### src/rtl/imm_extend_pipe.sv
// Registered immediate generator: extends the selected instruction field at push
// time and queues {illegal, immediate} in a small in-order buffer for execute.
module imm_extend_pipe #(
  parameter int N     = 16,
  parameter int SM_W  = 5,
  parameter int LG_W  = 8,
  parameter int DIS_W = 11,
  parameter int DEPTH = 2
) (
  input  logic         clk,
  input  logic         rst_n,
  input  logic         in_valid,
  output logic         in_ready,
  input  logic [N-1:0] inst,
  input  logic         ext_sign,
  input  logic [2:0]   ext_op,
  input  logic         flush,
  output logic         out_valid,
  input  logic         out_ready,
  output logic [N-1:0] ext_imm,
  output logic         out_illegal
);

  localparam int PW = $clog2(DEPTH);
  localparam int CW = PW + 1;

  // Valid/ready: a transfer happens on a rising edge where valid && ready are both
  // high; the producer holds its payload stable while valid is high and ready is low.

  logic [N-1:0]     imm_q [DEPTH];
  logic [DEPTH-1:0] ill_q;
  logic [PW-1:0]    rd_q, rd_d, wr_q, wr_d;
  logic [CW-1:0]    cnt_q, cnt_d;

  logic [N-1:0] sm_ext, lg_ext, dis_ext, lg_shift, lg_zext;
  logic [N-1:0] new_imm;
  logic         new_ill;
  logic         push, pop;
  logic         unused_ok;

  assign unused_ok = ^inst[N-1:DIS_W];

  always_comb begin
    sm_ext   = {{(N-SM_W){ext_sign & inst[SM_W-1]}}, inst[SM_W-1:0]};
    lg_ext   = {{(N-LG_W){ext_sign & inst[LG_W-1]}}, inst[LG_W-1:0]};
    dis_ext  = {{(N-DIS_W){ext_sign & inst[DIS_W-1]}}, inst[DIS_W-1:0]};
    lg_zext  = {{(N-LG_W){1'b0}}, inst[LG_W-1:0]};
    lg_shift = lg_zext << LG_W;
    new_imm  = sm_ext;
    new_ill  = 1'b0;
    case (ext_op)
      3'b000:  new_imm = sm_ext;
      3'b001:  new_imm = lg_ext;
      3'b010:  new_imm = dis_ext;
      3'b011:  new_imm = lg_shift;
      default: begin
        new_imm = sm_ext;
        new_ill = 1'b1;
      end
    endcase
  end

  // Ready depends only on registered occupancy, never on out_ready.
  assign in_ready    = (cnt_q < CW'(DEPTH));
  assign out_valid   = (cnt_q != '0);
  assign ext_imm     = out_valid ? imm_q[rd_q] : '0;
  assign out_illegal = out_valid ? ill_q[rd_q] : 1'b0;

  assign push = in_valid && in_ready;
  assign pop  = out_valid && out_ready;

  always_comb begin
    rd_d  = rd_q;
    wr_d  = wr_q;
    cnt_d = cnt_q;
    if (flush) begin
      rd_d  = '0;
      wr_d  = '0;
      cnt_d = '0;
    end else begin
      if (push) wr_d = (wr_q == PW'(DEPTH-1)) ? '0 : wr_q + 1'b1;
      if (pop)  rd_d = (rd_q == PW'(DEPTH-1)) ? '0 : rd_q + 1'b1;
      if (push && !pop)      cnt_d = cnt_q + 1'b1;
      else if (!push && pop) cnt_d = cnt_q - 1'b1;
    end
  end

  always_ff @(posedge clk or negedge rst_n) begin
    if (!rst_n) begin
      rd_q  <= '0;
      wr_q  <= '0;
      cnt_q <= '0;
    end else begin
      rd_q  <= rd_d;
      wr_q  <= wr_d;
      cnt_q <= cnt_d;
    end
  end

  always_ff @(posedge clk or negedge rst_n) begin
    if (!rst_n) begin
      for (int i = 0; i < DEPTH; i++) imm_q[i] <= '0;
      ill_q <= '0;
    end else if (push && !flush) begin
      imm_q[wr_q] <= new_imm;
      ill_q[wr_q] <= new_ill;
    end
  end

endmodule
### config.mk
export PLATFORM = asap7
export DESIGN_NAME = imm_extend_pipe
export DESIGN_NICKNAME = d
export VERILOG_FILES = /design/src/rtl/imm_extend_pipe.sv
export SDC_FILE = /design/constraint.sdc
export NUM_CORES = 1
export LEC_CHECK = 0
export ABC_CLOCK_PERIOD_IN_PS = 240
export BUFFER_PORTS_ARGS = -buffer_cell BUFx4_ASAP7_75t_R
export CORE_MARGIN = 1.5
export CORE_UTILIZATION = 40
export CORNER = TC
export CTS_CLUSTER_SIZE = 16
export DETAILED_ROUTE_END_ITERATION = 8
export PLACE_DENSITY = 0.75
export SYNTH_ARGS = -nofsm -noshare
export SYNTH_HDL_FRONTEND = slang
export SYNTH_SLANG_ARGS = --single-unit
### constraint.sdc
# times in ps, capacitances in fF
create_clock -name clk -period 240 [get_ports clk]
set_clock_uncertainty 10 [all_clocks]
set_input_delay 72 -clock clk [delete_from_list [all_inputs] [get_ports clk]]
set_output_delay 72 -clock clk [all_outputs]
set_load 3 [all_outputs]
; Yosys cells after proc, flatten, opt, wreduce, memory -nomap -nowiden
; Index checks and enable logic that the tools add are counted.
[word_totals]
regBits = 38
in_bits = 25
output_inout_bits = 19
wordCells = 65
[op_classes]
add_sub_neg = 4
n_lt_le_gt_ge = 7
eq_ne = 3
muxes = 24
n_bitwise = 5
reduce_logical = 16
[ops]
columns = operator, count
row1 = $mux W16, 5
row2 = $pmux W16 S3, 1
row3 = $bwmux W32, 1
row4 = $demux W16 S1, 1
row5 = $mux W1, 11
row6 = $logic_and A1 B1 Y1, 7
row7 = $eq A3 B2 Y1 const B, 2
row8 = $mux W2, 3
row9 = $reduce_bool A2 Y1, 3
row10 = $ge A2 B2 Y1 const B, 2
row11 = $lt A1 B2 Y1 const B, 2
row12 = $not A1 Y2, 2
row13 = $reduce_or A4 Y1, 1
row14 = $and A1 B1 Y1, 3
row15 = $eq A3 B1 Y1 const B, 1
row16 = $logic_not A1 Y1, 3
row17 = $logic_not A3 Y1, 1
row18 = $reduce_bool A3 Y1, 1
row19 = $add A1 B1 Y1 const B, 2
row20 = $add A2 B1 Y2 const B, 1
row21 = $bwmux W2, 1
row22 = $lt A2 B1 Y1 const B, 1
row23 = $lt A2 B2 Y1 const B, 1
row24 = $sub A2 B1 Y2 const B, 1
row25 = other kinds (2), 2

; Longest topological paths before layout
; Gate-level depths: netlist of the first run.
[logic_depth]
depth_word = 7
ltp_mapped = 5
ltp_nobuf = 4

; Least setup slack after synthesis of the first run
; Ideal clock, no wire load.
[synth_path]
path_kind = flip-flop to output port
start = reg cnt_q[1]
end = out ext_imm[10]
t_arrival_ps = 188.6
required_ps = 158.0
setup_slack_ps = -30.6
path_stages_with_launch = 4
path_buffers = 1
cell_sequence = DFFASRHQNx1 NAND2x1 BUFx2 OA211x2
[synth_between]
elab_chain_len = 2
[synth_rtl]
columns = element, line_no
row1 = from (decl), 33  ; logic [CW-1:0] cnt_q, cnt_d;
row2 = from (signal assigned), 96  ; cnt_q <= cnt_d;
row3 = $reduce_bool A2 Y1, 65  ; assign out_valid = (cnt_q != '0);
row4 = named net out_valid, 18  ; output logic out_valid,
row5 = $mux W16, 66  ; assign ext_imm = out_valid ? imm_q[rd_q] : '0;
row6 = to (decl), 20  ; output logic [N-1:0] ext_imm,
; The timed path passes the listed nets, and every way through them passes these cells.

; Worst setup path in the final report of the first run
[layout_path]
start = reg rd_q
end = out out_illegal
[layout_between]
elab_chain_len = 3
[layout_rtl]
columns = element, line_no
row1 = from (decl), 32  ; logic [PW-1:0] rd_q, rd_d, wr_q, wr_d;
row2 = from (signal assigned), 94  ; rd_q <= rd_d;
row3 = $mux W1 (not written as such) (2 in series), 67  ; assign out_illegal = out_valid ? ill_q[rd_q] : 1'b0;
row4 = $mux W1, 67
row5 = to (decl), 21  ; output logic out_illegal
; No other way between the ends. The select of a mux whose other input is x is not followed.

==> results of run 1 <==
## registers in the layout (all words and copies together) (netlist names)
name and cells:
cnt_q 2, ill_q 2, imm_q 32, rd_q 1, wr_q 1
## final cells by class
type | count | area [µm²] | area share, %
well taps | 66 | 1.92 | 4.08
repair buffers | 86 | 10.2 | 21.7
clock inverters | 1 | 0.0729 | 0.155
multi-input cells | 152 | 16.7 | 35.4
tie cells | 38 | 1.66 | 3.52
flip-flops and latches | 38 | 14.4 | 30.5
inverters | 30 | 1.40 | 2.97
clock buffers | 7 | 0.773 | 1.64
## cell usage after synthesis
master       count  area [µm²]
OR5x1            2       0.233
NAND2x1         29        2.54
AO21x2           1       0.102
OR4x1            5       0.510
OR3x2            2       0.204
AND4x2           1       0.117
AND2x2          12        1.05
OR4x2            1       0.117
AOI21x1         10        1.17
AOI22x1         16        2.33
BUFx6f           3       0.437
BUFx2            8       0.583
XNOR2x2          1       0.160
AO21x1           6       0.525
TIEHIx1          1      0.0437
AND3x1           8       0.700
INVx1           26        1.14
NAND3x1          2       0.321
AND4x1           4       0.408
BUFx4f           1       0.117
OA21x2          24        2.45
XOR2x2           1       0.160
OAI21x1          1       0.117
OA211x2         19        2.22
DFFASRHQNx1     38        14.4
INVx4            1      0.0875
INVx2            3       0.175
BUFx3            5       0.437
NOR2x1           1      0.0875
OR3x1            4       0.350
OR2x2            1      0.0875
## logic make-up (layout without fill, tap and decap cells)
group           after synthesis  count (layout)  synth area share [%]
other cells                   1              38                 0.131
compound gates               77              77                  26.7
flops                        38              38                  43.2
simple gates                 72              73                  20.1
buf+inv                      47             124                  8.91
xor+xnor                      2               2                 0.961
## power by group
group / leakage, µW / internal [µW] / switching, µW
Sequential: 0.00680 / 233 / 38.9
Clock: 0.00103 / 57.7 / 64.2
Combinational: 0.0340 / 133 / 105
## critical path, stage by stage, from the launching register on
cell and delay, ps:
DFFASRHQNx1 66, BUFx6f 26, BUFx12f 21, NAND2x1 9, OA211x2 37, BUFx6f 19
## repair_timing
item,in CTS,in global routing
endpoints found under the setup margin,32,49
gates resized for setup,58,9
setup buffers,4,8
pin swaps,25,2
gates cloned,3,1
## metrics by stage
stage / worst slack (ps) / power (µW) / cells / instance area, µm² / util (%)
after floorplan: -21.6 / 422 / 274 / 35.3 / -
after detailed placement: -18.4 / 481 / 395 / 42.7 / 52.8
after global routing: -86.5 / 653 / 418 / 47.2 / 58.4
after global placement: -16.7 / 477 / 395 / 42.7 / 52.8
after CTS: -74.7 / 623 / 409 / 45.9 / 56.8
final: -78.1 / 632 / 418 / 47.2 / 58.4
## per-layer routing
metal	GRT usage, %	wire length, µm	up-vias
M1	-	-	1011
M3	12.4	379	151
M2	13.4	279	1494
M6	0	0	0
M5	1.43	21	0
M7	0	0	-
M4	2.14	77	23
## worst max path at each step
| stage | from | endpoint | slack [ps] | cells after the start |
|---|---|---|---|---|
| CTS | rd_q | ext_imm[11] | -75 | 5 |
| detailed placement | rd_q | ext_imm[2] | -18 | 4 |
| global placement | rd_q | ext_imm[0] | -17 | 4 |
| floorplan | cnt_q[1] | ext_imm[10] | -22 | 3 |
| finish | rd_q | out_illegal | -78 | 5 |
| global route | rd_q | ext_imm[1] | -87 | 5 |
==> impl_results.md, run 1 <==
* Status: finished with violations
* Failing checks: setup timing
* Row Count at 33
* Final WL at 759 µm
* CTS Hold Bufs at 0
* Pwr dens at 13400 nW/µm²
* Post-route ant nets at 0
* Global-route wire length before repair at 1170 µm
* Max-slew violation count at 0
* Worst reg2reg startpoint: cnt_q[1]
* IO buf count at 38
* Crit path required time at 158 ps
* Area growth from synthesis to layout at 41.4%
* Die area at 147 µm²
* Slew headroom at 71.1%
* Clock sinks at 38
* RSZ-0062 raised after global routing: true
* VDD IR-drop max at 4.29 mV
* H-tree depth at 2
* Worst-Skew Late Latency at 54 ps
* Hold WC Path Type: in -> async
* Largest net degree at the start of global routing at 39
* RePlAce Congestion at 0.522
* Reg-to-reg endpoint: imm_q[8]
* CP Launch Type: flip-flop
* Routed vias at 2679
* Setup slack, reg-to-reg at -15 ps
* Worst Path Max Fanout at 6
* Post-Syn Instances at 237
* WL/cell at 1.82 µm
* Share of layout cells above drive strength 1 at 49.1%
* Die width at 12.1 µm
* Number of vias per cell at 6.41
* Setup crit end kind: output port
* Fin crit share at 133%
* Clk buf depth at 2
* Drt initial violations at 43
* Fillers at 414
* Hold Slack at 16.3 ps
* CTS root buf: BUFx2
* CORE AREA at 80.8 µm²
* Number of hold violations in the final report at 0
* GRT Overall Usage at 6.04%
* Final min period at 318 ps
* Lkg Pwr at 0.0418 µW
* Max-cap viol count at 0
* Setup TNS at -1586 ps
* Final setup vio count at 40
* # nets final at 376
* CTS tree: built
* Mapped Avg Cell Area at 0.141 µm²
* Peak Freq at 3140 MHz
* Cell Area, Synth at 33.4 µm²
* Yosys cell types at 31
* CTS Buf Count at 5
* Crit Path Category: reg -> out
* Clk slew on worst S/H paths at 35 ps
* Drc violations at 0
* I/O pins at 44
* Yosys Warn Count at 1
* DP Wirelength at 535 µm
* Commonest non-fill, non-tap cells in the layout: DFFASRHQNx1 (38), TIEHIx1 (38), BUFx6f (32)
* Initial core utilization at 41.3%
* Final worst setup slack at -78.1 ps
* Arr. time, crit path at 236 ps
* Vias in the first global route at 2419
* Yosys reg bits at 38
* DR pass1 iterations at 3
* Seq/Total Area, Yosys at 43.2%
* Die height at 12.1 µm
* Overflow left after global routing at 0
* Worst-Margin Slew at 92.4 ps
* Diode count at 0
* R2r worst-path depth at 7
(Power assumes the default switching activity.)
==> inputs of run 2 (changes only) <==
Settings changed: CORE_ASPECT_RATIO set to 1.4, PLACE_DENSITY 0.75 to not set.
==> run 2 against run 1 <==
The flow still finishes with violations (setup timing). Largest power group unchanged. Final area is 0.19% higher. Critical path type unchanged. Flip-flop and latch count stayed put. Sequential share of layout area is 0.057 points lower. Largest cell class unchanged. Maximum frequency is 1.9% lower. Combinational power hardly changed. Cell count is 4.1% higher.
==> impl_results.md, run 2 (synthesis gave the netlist of run 1 again) <==
* GRT Overall Usage at 6.70% (+0.65 points)
* Pwr dens at 13300 nW/µm² (-0.62%)
* Final WL at 794 µm (+4.6%)
* Top Registers: imm_q (32), cnt_q (2), ill_q (2)
* Worst Path Max Fanout at 6 (unchanged)
* Worst-Margin Slew at 100 ps (+7.99 ps)
* Drc violations at 0 (unchanged)
* Reg power frac at 42.8% (-0.2 points)
* Design Area, Final at 47.3 µm² (+0.19%)
* Max-cap viol count at 0 (unchanged)
* Die area at 148 µm² (+0.52%)
* Number of vias per cell at 5.98 (-6.6%)
* DP Wirelength at 565 µm (+5.6%)
* Drt initial violations at 35 (-19%)
* Peak Freq at 3080 MHz (-1.9%)
* IO buf count at 38 (unchanged)
* Row Count at 39 (+18%)
* Die width at 10.7 µm (-12%)
* Final setup vio count at 38 (-5.0%)
* Max-slew violation count at 0 (unchanged)
* Internal power at 428 µW (+1.1%)
* H-tree depth at 2 (unchanged)
* Fillers at 479 (+16%)
* Max reg flops at 32 (unchanged)
* Worst-Skew Late Latency at 54 ps (about the same)
* Clk buf depth at 2 (unchanged)
* # nets final at 381 (+1.3%)
* Net Sw Power at 201 µW (-3.5%)
* CTS root buf: BUFx2
* Crit Path Category: reg -> out
* Commonest non-fill, non-tap cells in the layout: DFFASRHQNx1 (38), TIEHIx1 (38), BUFx3 (37)
* RSZ-0062 raised after global routing: true
* Final min period at 324 ps (+6.31 ps)
* Biggest register: imm_q
* Arr. time, crit path at 242 ps (+6 ps)
* CTS tree: built
* Lkg Pwr at 0.0411 µW (-1.8%)
* Placed instance area at 43.4 µm² (+1.6%)
* VDD IR-drop max at 3.26 mV (-24%)
* Crit path required time at 158 ps (about the same)
* Share of layout cells above drive strength 1 at 47.9% (-1.2 points)
* Diode count at 0 (unchanged)
* Vias in the first global route at 2561 (+5.9%)
* CP Launch Type: flip-flop
* I/O pins at 44 (unchanged)
* RePlAce Congestion at 0.520 (-0.25%)
* Overflow left after global routing at 0 (unchanged)
* Initial core utilization at 41.3% (+0.045 points)
* Failing checks: setup timing
* Die height at 13.8 µm (+14%)
* Fin crit share at 135% (+2.6 points)
* Slew headroom at 68.6% (-2.5 points)
* Global-route wire length before repair at 1240 µm (+5.8%)
* Final worst setup slack at -84.5 ps (-6.31 ps)
* Post-route ant nets at 0 (unchanged)
* Logic pwr share at 37.6% (about the same)
* Routed vias at 2603 (-2.8%)
* Clock sinks at 38 (unchanged)
* Sw Share at 32.0% (-1.0 points)
* CORE AREA at 80.7 µm² (-0.11%)
* Hold WC Path Type: in -> async
* Clk pwr share at 19.6% (+0.3 points)
* Number of hold violations in the final report at 0 (unchanged)
* Setup TNS at -1501 ps (+84.7 ps)
* Hold Slack at 13.9 ps (-2.42 ps)
* Setup crit end kind: output port
* Clk slew on worst S/H paths at 36 ps (about the same)
* Status: finished with violations
* CTS Hold Bufs at 0 (unchanged)
* Area growth from synthesis to layout at 41.6%
* CTS Buf Count at 5 (unchanged)
* WL/cell at 1.83 µm (+0.52%)
* Largest net degree at the start of global routing at 39 (unchanged)
* DR pass1 iterations at 3 (unchanged)
## run 2: repair_timing
action / in CTS / in global routing
setup endpoints to repair: 38 / 49
setup buffers: 10 / 2
pin swaps: 27 / 5
resized for setup: 51 / 12
endpoints found under the hold margin: 0 / 0
cloned: 3 / 2
## run 2: area by class of cell
cell class	count	area (µm²)	share of cell area (%)
Multi-Input combinational cell	152	16.4	34.6
Tie cell	38	1.66	3.52
Sequential cell	38	14.4	30.5
Clock buffer	8	0.889	1.88
Inverter	30	1.40	2.96
Tap cell	78	2.27	4.81
Timing Repair Buffer	91	10.3	21.7
## run 2: power groups by stage
stage / clock, µW / sequential [µW] / combinational [µW]
2_1_floorplan: 0 / 270 / 152
3_3_place_gp: 0 / 272 / 208
3_5_place_dp: 0 / 274 / 210
4_1_cts: 125 / 268 / 232
5_1_grt: 130 / 272 / 249
6_report: 123 / 270 / 237
## run 2: metrics by stage
| stage | setup WS (ps) | instances | power [µW] | util, % |
|---|---|---|---|---|
| floorplan | -21.6 | 274 | 422 | - |
| global placement | -21.2 | 411 | 480 | 53.7 |
| detailed placement | -21.3 | 411 | 483 | 53.7 |
| CTS | -84.5 | 432 | 625 | 57.7 |
| global route | -95.2 | 435 | 652 | 58.5 |
| finish | -84.5 | 435 | 630 | 58.5 |
## run 2: per-layer routing
layer	wire (µm)	track usage, %	up-vias
M6	0	0	0
M2	283	12.9	1455
M4	50	2.16	24
M7	0	0	-
M3	429	14.9	104
M1	-	-	1020
M5	30	2.36	0
## run 2: path summary, 6_finish.rpt
check                          start          to  slack [ps]  depth (start not counted)
setup reg to reg            cnt_q[1]   imm_q[18]          -8                          6
max in group asynchronous      rst_n    imm_q[5]         170                          1
setup / recovery                rd_q  ext_imm[1]         -84                          5
hold reg to reg            imm_q[15]   imm_q[15]          45                          1
min in group clk               flush    cnt_q[1]          37                          3
hold / removal                 rst_n    imm_q[0]          14                          1
## run 2: critical path, cell delays in order, from the launching register on
cell	delay [ps]
DFFASRHQNx1	73
BUFx3	27
BUFx6f	21
NAND2x1	9
OA211x2	36
BUFx6f	20
==> inputs of run 3 (changes only) <==
Settings changed: CTS_BUF_LIST set to BUFx8_ASAP7_75t_R BUFx16f_ASAP7_75t_R.
==> run 3 against run 2 <==
The flow still finishes with violations (setup timing). Final area increased by 0.52%. Sequential power about the same. Via count increased by 1.1%. Combinational power about the same. Clock power increased by 42%. Die area unchanged. Register-to-register slack improved by 6 ps. First-iteration DRC count decreased by 5.7%. Setup slack improved by 12 ps. Worst hold slack improved by 12 ps. Total power increased by 8.3%. Critical path type unchanged. Largest power group unchanged. Highest routed layer unchanged.
==> impl_results.md, run 3 (synthesis gave the netlist of run 1 again) <==
* R2r worst-path depth at 6 (unchanged)
* Area growth from synthesis to layout at 42.4%
* GRT Overall Usage at 6.67% (-0.024 points)
* CP Launch Type: flip-flop
* Global-route wire length before repair at 1240 µm (about the same)
* Row Count at 39 (unchanged)
* CTS root buf: BUFx8
* # nets final at 379 (-0.52%)
* Largest net degree at the start of global routing at 39 (unchanged)
* Setup TNS at -1199 ps (+302 ps)
* Top Registers: imm_q (32), cnt_q (2), ill_q (2)
* Reg-to-reg endpoint: imm_q[17]
* Max-slew violation count at 0 (unchanged)
* Fin crit share at 130% (-4.8 points)
* Dpl ws at -21.3 ps (unchanged)
* Slew headroom at 68.7% (+0.12 points)
* Net Sw Power at 203 µW (+0.90%)
* DP Wirelength at 565 µm (unchanged)
* Max-cap viol count at 0 (unchanged)
* I/O pins at 44 (unchanged)
* Crit path launch: rd_q
* Initial core utilization at 41.3% (unchanged)
* Failing checks: setup timing
* M4 wire length at 52 µm (+4.0%)
* RSZ-0062 raised after global routing: true
* Final WL at 789 µm (-0.63%)
* Worst Path Max Fanout at 6 (unchanged)
* Setup crit end kind: output port
* Wl on M2 at 277 µm (-2.1%)
* Hold WC Path Type: in -> async
* Finished Layout Cells at 433 (-0.46%)
* Final min period at 313 ps (-11.6 ps)
* Overflow left after global routing at 0 (unchanged)
* Worst-Margin Slew at 100 ps (-0.399 ps)
* M3 wire length at 427 µm (-0.47%)
* # placed instances at 411 (unchanged)
* Highest routed layer: M5
* Lkg Pwr at 0.0413 µW (+0.61%)
* Logic pwr share at 34.5% (-3.1 points)
* Drt initial violations at 33 (-5.7%)
* Biggest register: imm_q
* Sequential cell area at 14.4 µm² (unchanged)
* CTS Buf Count at 5 (unchanged)
* Reg power frac at 39.8% (-3.0 points)
* Share of layout cells above drive strength 1 at 47.0% (-0.86 points)
* Final worst setup slack at -72.8 ps (+11.6 ps)
* Drc violations at 0 (unchanged)
* VDD IR-drop max at 3.92 mV (+20%)
* Commonest non-fill, non-tap cells in the layout: DFFASRHQNx1 (38), TIEHIx1 (38), BUFx3 (36)
* Fillers at 468 (-2.3%)
* Critical Path End: ext_imm[1]
* Number of vias per cell at 6.08 (+1.6%)
* Number of hold violations in the final report at 0 (unchanged)
* DR pass1 iterations at 3 (unchanged)
* Area of the multi-input gates at 16.3 µm² (-0.18%)
* WL/cell at 1.82 µm (-0.17%)
* CTS tree: built
* Peak Freq at 3200 MHz (+3.7%)
* Vias in the first global route at 2562 (+0.039%)
* Routed vias at 2632 (+1.1%)
* Die height at 13.8 µm (unchanged)
* Final setup vio count at 28 (-26%)
* RePlAce Congestion at 0.520 (unchanged)
* Clk pwr share at 25.7% (+6.1 points)
* Clk slew on worst S/H paths at 16 ps (-20 ps)
* Crit Path Category: reg -> out
* Clk buf depth at 2 (unchanged)
* Crit path required time at 158 ps (about the same)
* Setup slack, reg-to-reg at -2 ps (+6 ps)
* Max reg flops at 32 (unchanged)
* Die width at 10.7 µm (unchanged)
* Post-route ant nets at 0 (unchanged)
* Diode count at 0 (unchanged)
* Clock sinks at 38 (unchanged)
* CORE AREA at 80.7 µm² (unchanged)
* Sw Share at 29.8% (-2.2 points)
* Worst reg2reg startpoint: cnt_q[1]
* H-tree depth at 2 (unchanged)
* Arr. time, crit path at 231 ps (-12 ps)
* Internal power at 479 µW (+12%)
* Worst-Skew Late Latency at 48 ps (-6 ps)
* Die area at 148 µm² (unchanged)
* Pwr dens at 14400 nW/µm² (+7.8%)
* Status: finished with violations
* IO buf count at 38 (unchanged)
[run 3: cell types whose count changed in the layout (fill, tap and decap cells not counted), sizes merged]
cell / before / now
BUF: 99 / 97
[run 3: final cells by class]
type                            count  share of cell area (%)
Inverter                           30                    2.95
Tie cell                           38                    3.50
Multi-Input combinational cell    152                    34.4
Tap cell                           78                    4.79
Clock buffer                        8                    2.95
Sequential cell                    38                    30.3
Timing Repair Buffer               89                    21.1
[run 3: repair_timing]
item                                    in CTS  in global routing
gates resized for setup                     50                  9
hold buffers                                 0                  0
cloned                                       3                  1
pin swaps                                   27                  4
setup buffers                                7                  5
endpoints found under the setup margin      34                 40
endpoints found under the hold margin        0                  0
[run 3: power by group through the flow]
| stage | Sequential, µW | Combinational (µW) | Clock [µW] |
|---|---|---|---|
| final | 272 | 236 | 175 |
| after detailed placement | 274 | 210 | 0 |
| after CTS | 270 | 231 | 178 |
| after global placement | 272 | 208 | 0 |
| after floorplan | 270 | 152 | 0 |
| after global routing | 274 | 248 | 183 |
[run 3: per-layer routing]
layer	vias up	track usage (%)
M1	1016	-
M2	1466	12.9
M3	124	15.0
M4	26	1.83
M5	0	2.36
M6	0	0
M7	-	0
[run 3: how the worst min path moves through the flow]
| stage | start | endpoint | slack [ps] | cells past startpoint |
|---|---|---|---|---|
| final | rst_n | imm_q[0] | 26 | 1 |
| after global routing | rst_n | imm_q[0] | 27 | 1 |
| after CTS | rst_n | imm_q[0] | 31 | 1 |
| after detailed placement | imm_q[15] | imm_q[15] | 47 | 1 |
| after global placement | imm_q[9] | imm_q[9] | 47 | 1 |
| after floorplan | rst_n | cnt_q[0] | 41 | 0 |
[run 3: worst max-delay path, cell delays in order, from the launching register on]
cell and delay (ps):
DFFASRHQNx1 67, BUFx3 27, BUFx6f 21, NAND2x1 9, OA211x2 37, BUFx6f 20
[run 3: through the flow]
stage / area, µm² / hold WS (ps) / utilization (%) / total power (µW)
2_1_floorplan: 35.3 / 40.8 / - / 422
3_3_place_gp: 43.4 / 46.7 / 53.7 / 480
3_5_place_dp: 43.4 / 47.2 / 53.7 / 483
4_1_cts: 46.8 / 30.9 / 58.0 / 678
5_1_grt: 47.5 / 26.7 / 58.8 / 705
6_report: 47.5 / 26.1 / 58.8 / 682
